**config.mk**
```make
export PLATFORM = ihp-sg13g2
export DESIGN_NAME = wb_data_select_buf
export DESIGN_NICKNAME = d
export VERILOG_FILES = /design/src/rtl/wb_data_select_buf.sv
export SDC_FILE = /design/constraint.sdc
export NUM_CORES = 1
export LEC_CHECK = 0
export BUFFER_PORTS_ARGS = -buffer_cell sg13g2_buf_2
export CELL_PAD_IN_SITES_DETAIL_PLACEMENT = 0
export CELL_PAD_IN_SITES_GLOBAL_PLACEMENT = 1
export CORE_UTILIZATION = 34
export DETAILED_ROUTE_END_ITERATION = 6
export GPL_ROUTABILITY_DRIVEN = 0
export HOLD_SLACK_MARGIN = 0.08
export PLACE_DENSITY = 0.83
export REMOVE_ABC_BUFFERS = 1
export SLEW_MARGIN = 20
export SYNTH_ARGS = -nofsm -noshare
export SYNTH_HDL_FRONTEND = slang
export SYNTH_SLANG_ARGS = --single-unit
```
**constraint.sdc**
```tcl
create_clock -name clk -period 1 [get_ports clk]
set_input_delay 0.15 -clock clk [delete_from_list [all_inputs] [get_ports clk]]
set_output_delay 0.15 -clock clk [all_outputs]
set_load 0.005 [all_outputs]
```
**src/rtl/wb_data_select_buf.sv**
```systemverilog
// Write-back data selector feeding a 2-entry valid/ready skid buffer.
// Optional illegal-selector trapping is enabled by defining WB_SEL_ERR_CHECK_EN.
module wb_data_select_buf #(
  parameter int          WIDTH     = 32,
  parameter int          N_SRC     = 8,
  parameter int          SEL_W     = 4,
  parameter int unsigned CONST_VAL = 227
) (
  input  logic                   clk,
  input  logic                   reset,
  input  logic                   flush,
  input  logic                   in_valid,
  output logic                   in_ready,
  input  logic [SEL_W-1:0]       sel,
  input  logic [N_SRC*WIDTH-1:0] data_in,
  output logic                   out_valid,
  input  logic                   out_ready,
  output logic [WIDTH-1:0]       out_data,
  output logic [SEL_W-1:0]       out_sel,
  output logic                   sel_err,
  output logic [7:0]             err_cnt
);

  localparam logic [SEL_W-1:0] SEL_CONST = SEL_W'(N_SRC);

  logic [WIDTH-1:0] mem_data [2];
  logic [SEL_W-1:0] mem_sel  [2];
  logic             wr_ptr;
  logic             rd_ptr;
  logic [1:0]       count;
  logic [WIDTH-1:0] sel_data;
  logic             accept;
  logic             do_push;
  logic             do_pop;

  // Illegal selectors fall through to zero data.
  always_comb begin
    sel_data = '0;
    for (int k = 0; k < N_SRC; k++) begin
      if (sel == SEL_W'(k)) sel_data = data_in[k*WIDTH +: WIDTH];
    end
    if (sel == SEL_CONST) sel_data = WIDTH'(CONST_VAL);
  end

  assign in_ready  = (count != 2'd2);
  assign out_valid = (count != 2'd0);
  assign out_data  = mem_data[rd_ptr];
  assign out_sel   = mem_sel[rd_ptr];

  assign accept = in_valid && in_ready && !flush;
  assign do_pop = out_valid && out_ready && !flush;

`ifdef WB_SEL_ERR_CHECK_EN
  logic       sel_legal;
  logic       sel_err_q;
  logic [7:0] err_cnt_q;

  assign sel_legal = (sel <= SEL_CONST);
  assign do_push   = accept && sel_legal;

  always_ff @(posedge clk) begin
    if (reset) begin
      sel_err_q <= 1'b0;
      err_cnt_q <= 8'd0;
    end else if (accept && !sel_legal) begin
      sel_err_q <= 1'b1;
      if (err_cnt_q != 8'hFF) err_cnt_q <= err_cnt_q + 8'd1;
    end
  end

  assign sel_err = sel_err_q;
  assign err_cnt = err_cnt_q;
`else
  assign do_push = accept;
  assign sel_err = 1'b0;
  assign err_cnt = 8'd0;
`endif

  always_ff @(posedge clk) begin
    if (reset) begin
      count    <= 2'd0;
      wr_ptr   <= 1'b0;
      rd_ptr   <= 1'b0;
      mem_data <= '{default: '0};
      mem_sel  <= '{default: '0};
    end else if (flush) begin
      count  <= 2'd0;
      wr_ptr <= 1'b0;
      rd_ptr <= 1'b0;
    end else begin
      if (do_push) begin
        mem_data[wr_ptr] <= sel_data;
        mem_sel[wr_ptr]  <= sel;
        wr_ptr           <= ~wr_ptr;
      end
      if (do_pop) rd_ptr <= ~rd_ptr;
      case ({do_push, do_pop})
        2'b10:   count <= count + 2'd1;
        2'b01:   count <= count - 2'd1;
        default: count <= count;
      endcase
    end
  end

endmodule

```
==> metrics, run 1 <==
status finished with violations; violated checks fanout limit, setup timing; Top cell by count, worst path buf_8; clk buf depth 2; routed wire length 38.1 mm; Syn Std Cell Area 0.0108 sq mm; Mapped Cells 665; Psw 1.85 mW; Power Dens Cells 560 mW/mm^2; Critical Path Fanout Max 6; core area 0.0310 sq mm; CP Data Arrival Time 950 ps; layout cell share with drive strength beyond 1 42.0%; drt pass-1 iters 4; CTS sink cnt 76; Yosys Warn Count 1; Finished Layout Cells 1189; Worst-path clk slew 30 ps; share of the synthesized area in the top cell type 34.3%; R2R setup slack -40 ps; worst hold margin 102 ps; placed cells 1152; pre-CTS setup slack -433 ps; CP delay by family, top buffers and inverters; die height 214 um; hold crit path type input pin to flip-flop; final setup vio count 57; post-synth top area cell dfrbpq_1; Gate power share 18.2%; post-route minimum period 1100 ps; die area 0.0456 sq mm; number of nets in the layout 1452; fin. max-slew vios 0; CP Cell Sequence buf_8 > buf_8 > mux2_1 > buf_2; DRC Markers 0; Port-buffer cells 302; hpwl dp 32.1 mm; Worst-Skew Late Latency 300 ps; Crit path buffers/inverters 3; routed via count 6733; Area Growth Syn to Fin 56.2%; Worst Tran Pin Value 234 ps; Die Wd 214 um; clk_skew 4.90 ps; clock share of power 36.6%; Iteration-0 DRC Markers 376; Sw Ratio 19.5%; Startpoint Class flip-flop; H-tree levels 4; RSZ-0062 raised after global routing true; Post-Syn Area per Cell 16.3 sq um; Slew HR 90.7%; crit-path max cell delay 200 ps; ANT nets after route 0; cts bufs inserted 17; peak supply drop 8810 uV; PnR worst setup slack -98.2 ps; # hold bufs at CTS 0; clock root buffer buf_8; via density per instance 5.66; Initial Util 35.0%; Internal Power 7.64 mW; synth top area cells dfrbpq_1 34%, mux2_1 14%, a21oi_1 5.9%; CP Capture Type output pin; DR WL/cell 32.0 um; Reg power frac 45.2%; TAP cells 0; max_cap viols 0; Power Total 9.48 mW; Seq/Total Area, Yosys 34.3%; Total Routing Usage GR 10.8%; final worst-path cycle share 110%; Yosys cell types 36; Leak 1010 nW; worst path required time 850 ps; Crit Path Category flip-flop to output pin; vias in the first global route 7168; max-fanout violation count 1; Std-Cell Rows 46; Synth Register Bits 76; first-pass GRT wire length 53.7 mm; FMAX 911 MHz; io pins 312; GRT overflow 0; initial antenna violation count 0; largest net degree at the start of global routing 17; antenna diode count 0; fill cell count 1800; CTS tree built; top_reg_cell synth dfrbpq_1; CP max stage cell dfrbpq_2; Final Hold Viols 0
-- cell type report --
cell class | count | area (sq um) | share of cell area [%]
tie | 85 | 617 | 3.64
sequential | 76 | 3720 | 22.0
inverter | 8 | 45.4 | 0.268
clock inverter | 4 | 21.8 | 0.129
timing repair buffer | 493 | 5520 | 32.6
multi-input combinational | 506 | 6250 | 36.9
clock buffer | 17 | 749 | 4.43
-- cells in the mapped netlist (12+ instances only) --
library cell   n
buf_1         20
nand3b_1      15
mux2_1        85
nand3_1       12
a22oi_1       42
nor3_1        12
a21oi_1       70
o21ai_1       54
and2_1        13
a221oi_1      21
mux4_1        16
buf_4         18
buf_2         22
nand2_1       63
dfrbpq_1      76
nor2_1        37
-- flip-flops by register name, summed over array words and instances (netlist names) --
signal and flops:
wr_ptr 1, count 2, mem_data 64, rd_ptr 1, mem_sel 8
-- metrics by stage --
step	instance area, sq um	utilization [%]	TNS, ps
after floorplan	10400	-	-35690
after global placement	15200	49.2	-11890
after detailed placement	15200	49.2	-16040
after CTS	16400	53.1	-4060
after global routing	16900	54.7	-9700
final	16900	54.7	-3110
-- path summary, 6_finish.rpt --
path | from | to | cells after the start
setup reg to reg | count[0] | mem_data[39] | 8
setup / recovery | rd_ptr | out_data[11] | 4
hold reg to reg | mem_sel[5] | mem_sel[5] | 2
hold / removal | reset | mem_data[24] | 3
-- tightest hold or removal path, stage by stage --
cell and delay, ps:
buf_2 70, buf_4 120, a21oi_2 30
-- repair_timing --
action	CTS	global route
pin swaps	11	15
endpoints found under the setup margin	96	109
setup buffers	13	5
gates resized for setup	38	74
-- power by group through the flow --
stage	Sequential, mW	Clock [mW]	Combinational (mW)
after global placement	4.32	0	1.58
after detailed placement	4.32	0	1.59
after global routing	4.29	3.63	1.86
after CTS	4.29	3.51	1.65
after floorplan	4.32	0	0.612
final	4.29	3.47	1.73
-- routing by layer --
metal	GRT usage, %	vias to the layer above	wire length, um
Metal1	-	3471	-
Metal2	26.6	3144	20400
Metal3	17.3	118	16600
Metal4	0.184	0	1030
Metal5	0	-	0
-- cells in the final DEF, fill, tap and decap left out, drive strengths merged, types with 13 or more instances in the layout --
cell type,Yosys,routed
buf,73,510
mux2,85,85
tiehi,1,76
dfrbpq,76,76
a21oi,70,70
nand2,64,64
o21ai,54,54
a22oi,42,42
nor2,42,42
a221oi,21,21
mux4,16,16
nand3b,15,15
nor3,14,14
and2,13,13
nor2b,13,13
-- logic make-up after synthesis --
logic type      synth area share [%]
simple gates                    17.2
compound gates                  18.3
mux                             19.9
buf+inv                         9.84
flops                           34.3
xor+xnor                       0.268
other cells                    0.134
(Power assumes the default switching activity.)
==> run 2, diff against run 1 <==
--- a/config.mk
+++ b/config.mk
@@ -8,6 +8,7 @@
 export BUFFER_PORTS_ARGS = -buffer_cell sg13g2_buf_2
 export CELL_PAD_IN_SITES_DETAIL_PLACEMENT = 0
 export CELL_PAD_IN_SITES_GLOBAL_PLACEMENT = 1
+export CORE_ASPECT_RATIO = 0.75
 export CORE_UTILIZATION = 34
 export DETAILED_ROUTE_END_ITERATION = 6
 export GPL_ROUTABILITY_DRIVEN = 0
==> metrics, run 2 (same netlist as run 1, synthesis figures left out) <==
R2R setup slack -100 ps (was -40 ps); clk_skew 9.67 ps (was 4.90 ps); Metal4 Usage GRT 0.0478% (was 0.184%); routed via count 6697 (was 6733); CTS tree built (unchanged); Std-Cell Rows 40 (was 46); Startpoint Class flip-flop (unchanged); layout cell share with drive strength beyond 1 40.3% (was 42.0%); via density per instance 5.57 (was 5.66); CP Cell Sequence nand2b_2 > buf_1 > nand4_1 > buf_4 > nor2_2 > buf_8 > o21ai_1 > a21oi_1 (was buf_8 > buf_8 > mux2_1 > buf_2); status finished with violations (unchanged); Worst-Skew Late Latency 300 ps (about the same); FMAX 910 MHz (was 911 MHz); placed cells 1154 (was 1152); clk buf depth 2 (unchanged); final worst-path cycle share 110% (about the same); Critical Path Fanout Max 8 (was 6); CP max stage cell dfrbpq_1 (was dfrbpq_2); largest net degree at the start of global routing 17 (unchanged); most common cell after layout, fill and taps aside buf_2 (unchanged); Power Dens Cells 560 mW/mm^2 (about the same); Slew HR 89.9% (was 90.7%); Crit path depth 8 (was 4); initial antenna violation count 0 (unchanged); CP Data Arrival Time 1270 ps (was 950 ps); Crit Path Category flip-flop to flip-flop (was flip-flop to output pin); register with the most flip-flops mem_data (unchanged); Worst Tran Pin Value 254 ps (was 234 ps); Metal2 GRT Util 25.9% (was 26.6%); Initial Util 34.8% (was 35.0%); Iteration-0 DRC Markers 374 (was 376); PnR worst setup slack -99.3 ps (was -98.2 ps); max reg flops 64 (unchanged); peak supply drop 11600 uV (was 8810 uV); ANT nets after route 0 (unchanged); placed inst area 0.0152 sq mm (about the same); Worst setup startpoint count[0] (was rd_ptr); fill cell count 1787 (was 1800); crit-path max cell delay 180 ps (was 200 ps); cts bufs inserted 17 (unchanged); routed wire length 37.0 mm (was 38.1 mm); number of nets in the layout 1465 (was 1452); r2r startpoint count[0] (unchanged); Reg area 0.00372 sq mm (unchanged); CP Capture Type flip-flop (was output pin); core area 0.0311 sq mm (was 0.0310 sq mm); die area 0.0457 sq mm (was 0.0456 sq mm); drt pass-1 iters 4 (unchanged); TAP cells 0 (unchanged); max_cap viols 0 (unchanged); Area Growth Syn to Fin 56.6% (was 56.2%); max-fanout violation count 1 (unchanged); hpwl dp 31.4 mm (was 32.1 mm); Port-buffer cells 302 (unchanged); CP delay by family, top simple AND/OR/NAND/NOR gates (was buffers and inverters); CTS sink cnt 76 (unchanged); Finished Layout Cells 1202 (was 1189); Top Registers mem_data: 64 flops, mem_sel: 8 flops, count: 2 flops (unchanged); pre-CTS setup slack -434 ps (was -433 ps); RSZ-0062 raised after global routing true (unchanged); first-pass GRT wire length 52.9 mm (was 53.7 mm); most frequent cells in the layout 346 x buf_2, 94 x buf_1, 85 x mux2_1, 76 x tiehi, 75 x dfrbpq_1 (was 351 x buf_2, 85 x mux2_1, 76 x tiehi, 75 x dfrbpq_1, 75 x buf_1); Worst-path clk slew 30 ps (about the same); Final Hold Viols 0 (unchanged); clock root buffer buf_8 (unchanged); H-tree levels 4 (unchanged); violated checks fanout limit, setup timing (unchanged); Total Routing Usage GR 10.4% (was 10.8%); crit path to mem_data[12] (was out_data[11]); post-route minimum period 1100 ps (about the same); Crit path buffers/inverters 3 (unchanged); Critical R2R Capture mem_data[12] (was mem_data[39]); worst path required time 1170 ps (was 850 ps); hold crit path type input pin to flip-flop (unchanged); Die Wd 241 um (was 214 um); DRC Markers 0 (unchanged); busiest grt layer Metal2 (unchanged); Leak 1020 nW (was 1010 nW); vias in the first global route 7057 (was 7168); fin. max-slew vios 0 (unchanged); cells on worst reg2reg path 8 (unchanged); DR WL/cell 30.8 um (was 32.0 um); worst hold margin 116 ps (was 102 ps); die height 190 um (was 214 um); io pins 312 (unchanged); Core Util, Final 54.5% (was 54.7%); final setup vio count 100 (was 57); GR Layer Usage Metal3 16.6% (was 17.3%); design area 0.0170 sq mm (was 0.0169 sq mm); footprint of the multi-input gates 0.00622 sq mm (was 0.00625 sq mm); GRT overflow 0 (unchanged); antenna diode count 0 (unchanged)
==> run 2: power by group <==
part | switching [mW] | internal (mW)
clock network | 1.08 | 2.40
logic | 0.746 | 0.987
registers | 0.0357 | 4.25
==> run 2: worst reg2reg max path: cells and delay by family (launching register included) <==
family,cells,stage delay (ps)
AND/OR/NAND/NOR,3,340
buffers and inverters,3,310
AO/OA/AOI/OAI,2,140
flip-flops,1,180
==> run 2: timing repair <==
action                                  in CTS  in global routing
endpoints found under the setup margin      91                109
pin swaps                                   20                 18
cloned                                       0                  0
setup buffers                               18                 11
endpoints found under the hold margin        1                  0
hold buffers                                 1                  0
gates resized for setup                     74                 28
==> run 2: layer usage <==
layer   vias up  routed length (um)
Metal5        -                   3
Metal4        2                 851
Metal1     3494                   -
Metal2     3042               20100
Metal3      159               16100
==> run 2: layout make-up <==
type / instances / share of cell area [%]
Tie cell: 85 / 3.63
Clock buffer: 17 / 4.41
Timing Repair Buffer: 506 / 33.0
Clock inverter: 4 / 0.128
Inverter: 8 / 0.267
Multi-Input combinational cell: 506 / 36.6
Sequential cell: 76 / 21.9
==> run 2: how the worst min path moves through the flow <==
stage,from,to,slack [ps],depth (start not counted)
2_1_floorplan,reset,mem_data[12],200,1
4_1_cts,out_ready,count[1],100,3
5_1_grt,out_ready,count[1],110,3
3_5_place_dp,mem_data[44],mem_data[44],290,2
6_report,out_ready,count[1],120,3
3_3_place_gp,mem_data[56],mem_data[56],290,2
==> run 2: metrics by stage <==
| step | total power [mW] | TNS [ps] |
|---|---|---|
| after global routing | 9.83 | -12290 |
| after detailed placement | 5.88 | -19610 |
| after floorplan | 4.93 | -35690 |
| after CTS | 9.50 | -6020 |
| final | 9.51 | -5020 |
| after global placement | 5.86 | -12100 |
==> run 3, diff against run 2 <==
--- a/config.mk
+++ b/config.mk
@@ -10,6 +10,7 @@
 export CELL_PAD_IN_SITES_GLOBAL_PLACEMENT = 1
 export CORE_ASPECT_RATIO = 0.75
 export CORE_UTILIZATION = 34
+export CTS_BUF_LIST = sg13g2_buf_4 sg13g2_buf_8
 export DETAILED_ROUTE_END_ITERATION = 6
 export GPL_ROUTABILITY_DRIVEN = 0
 export HOLD_SLACK_MARGIN = 0.08
==> metrics, run 3 (same netlist as run 1, synthesis figures left out) <==
core area 0.0311 sq mm (unchanged); status finished with violations (unchanged); FMAX 936 MHz (was 910 MHz); Worst Tran Pin Value 249 ps (was 254 ps); Hold Path Depth 3 (unchanged); final setup vio count 70 (was 100); Top Registers mem_data: 64 flops, mem_sel: 8 flops, count: 2 flops (unchanged); PnR worst setup slack -68.4 ps (was -99.3 ps); die area 0.0457 sq mm (unchanged); antenna diode count 0 (unchanged); fin. max-slew vios 0 (unchanged); Area Growth Syn to Fin 52.6% (was 56.6%); Std-Cell Rows 40 (unchanged); worst hold margin 167 ps (was 116 ps); via density per instance 5.56 (was 5.57); placed cells 1154 (unchanged); Initial Util 34.8% (unchanged); Critical R2R Capture mem_data[10] (was mem_data[12]); routed via count 6669 (was 6697); Total Routing Usage GR 10.4% (about the same); Startpoint Class flip-flop (unchanged); die height 190 um (unchanged); Finished Layout Cells 1199 (was 1202); peak supply drop 9550 uV (was 11600 uV); RSZ-0062 raised after global routing true (unchanged); Die Wd 241 um (unchanged); Leak 1030 nW (was 1020 nW); Iteration-0 DRC Markers 364 (was 374); cells on worst reg2reg path 8 (unchanged); min-delay src reset (was out_ready); clk_skew 5.99 ps (was 9.67 ps); Power Total 8.13 mW (was 9.51 mW); max-fanout violation count 1 (unchanged); Power Dens Cells 492 mW/mm^2 (was 560 mW/mm^2); TNS Setup -1530 ps (was -5020 ps); fill cell count 1821 (was 1787); cts bufs inserted 17 (unchanged); Critical Path Fanout Max 8 (unchanged); max reg flops 64 (unchanged); routed wire length 37.1 mm (was 37.0 mm); violated checks fanout limit, setup timing (unchanged); drt pass-1 iters 4 (unchanged); clock root buffer buf_8 (unchanged); H-tree levels 4 (unchanged); TAP cells 0 (unchanged); layout cell share with drive strength beyond 1 39.9% (was 40.3%); DR WL/cell 30.9 um (was 30.8 um); worst min-delay path endpoint mem_data[54] (was count[1]); Slew HR 90.1% (was 89.9%); io pins 312 (unchanged); register with the most flip-flops mem_data (unchanged); CTS tree built (unchanged); max_cap viols 0 (unchanged); post-route minimum period 1070 ps (was 1100 ps); number of nets in the layout 1462 (was 1465); vias in the first global route 7028 (was 7057); CTS sink cnt 76 (unchanged); hold crit path type input pin to flip-flop (unchanged); Worst-Skew Late Latency 230 ps (was 300 ps); first-pass GRT wire length 52.7 mm (was 52.9 mm); r2r startpoint count[0] (unchanged); DRC Markers 0 (unchanged); Final Hold Viols 0 (unchanged); CP Capture Type flip-flop (unchanged); ANT nets after route 0 (unchanged); CP Data Arrival Time 1170 ps (was 1270 ps); final worst-path cycle share 107% (was 110%); Worst-path clk slew 30 ps (about the same); most frequent cells in the layout 346 x buf_2, 95 x buf_1, 85 x mux2_1, 76 x tiehi, 75 x dfrbpq_1 (was 346 x buf_2, 94 x buf_1, 85 x mux2_1, 76 x tiehi, 75 x dfrbpq_1); GRT overflow 0 (unchanged); Port-buffer cells 302 (unchanged); worst path required time 1100 ps (was 1170 ps); largest net degree at the start of global routing 17 (unchanged); R2R setup slack -70 ps (was -100 ps); clk buf depth 2 (unchanged); initial antenna violation count 0 (unchanged); hpwl dp 31.4 mm (unchanged); Crit Path Category flip-flop to flip-flop (unchanged); most common cell after layout, fill and taps aside buf_2 (unchanged)
## run 3: changes by cell type in the layout (fill, tap and decap cells not counted)
cell           change
a21oi_1            +2
nand2_1            +4
buf_16            -16
and2_2             +1
nor3_1             -1
nor3_2             +1
buf_4              -1
and2_1             -1
a21oi_2            -2
dlygate4sd3_1      -1
buf_1              +1
nand2_2            -4
buf_8             +14
## run 3: layout make-up
cell class                 instances  area, sq um  area share, %
clock inverter                     4         21.8          0.132
inverter                           8         45.4          0.274
sequential                        76         3720           22.5
clock buffer                      17          401           2.42
timing repair buffer             503         5530           33.4
multi-input combinational        506         6200           37.5
tie                               85          617           3.73
## run 3: how the worst max path moves through the flow
stage	from	end	slack, ps	cells past startpoint
6_report	count[0]	mem_data[10]	-70	8
2_1_floorplan	count[0]	mem_data[21]	-570	5
3_3_place_gp	sel[1]	mem_data[21]	-250	8
4_1_cts	rd_ptr	out_data[8]	-60	4
5_1_grt	count[0]	mem_data[60]	-130	9
3_5_place_dp	sel[2]	mem_data[55]	-430	9
## run 3: repair_timing
item	4_1_cts	5_1_grt
hold buffers	0	0
resized for setup	70	23
setup endpoints to repair	101	107
setup buffers	15	10
pin swaps	20	18
## run 3: through the flow
| step | utilization [%] | area [sq um] | setup WS [ps] |
|---|---|---|---|
| after floorplan | - | 10400 | -569 |
| after global placement | 48.6 | 15100 | -255 |
| after detailed placement | 48.7 | 15200 | -434 |
| after CTS | 52.2 | 16300 | -61.9 |
| after global routing | 53.1 | 16500 | -132 |
| final | 53.1 | 16500 | -68.4 |
## run 3: report_power, final
part / switching [mW] / total [mW] / internal, mW
combinational: 0.739 / 1.71 / 0.967
clock: 0.892 / 2.14 / 1.25
sequential: 0.0361 / 4.28 / 4.25
## run 3: layer usage
metal	up-vias	routed length, um	global-route usage [%]
Metal1	3485	-	-
Metal4	2	805	0.0478
Metal3	182	16100	16.6
Metal2	3000	20200	25.7
Metal5	-	7	0
## run 3: critical path, cell delays in order (launching register included)
cell	delay [ps]
dfrbpq_1	170
nand2b_2	100
nand2_2	60
nor3_2	140
buf_8	140
buf_16	80
buf_16	70
o21ai_1	70
a21oi_1	100
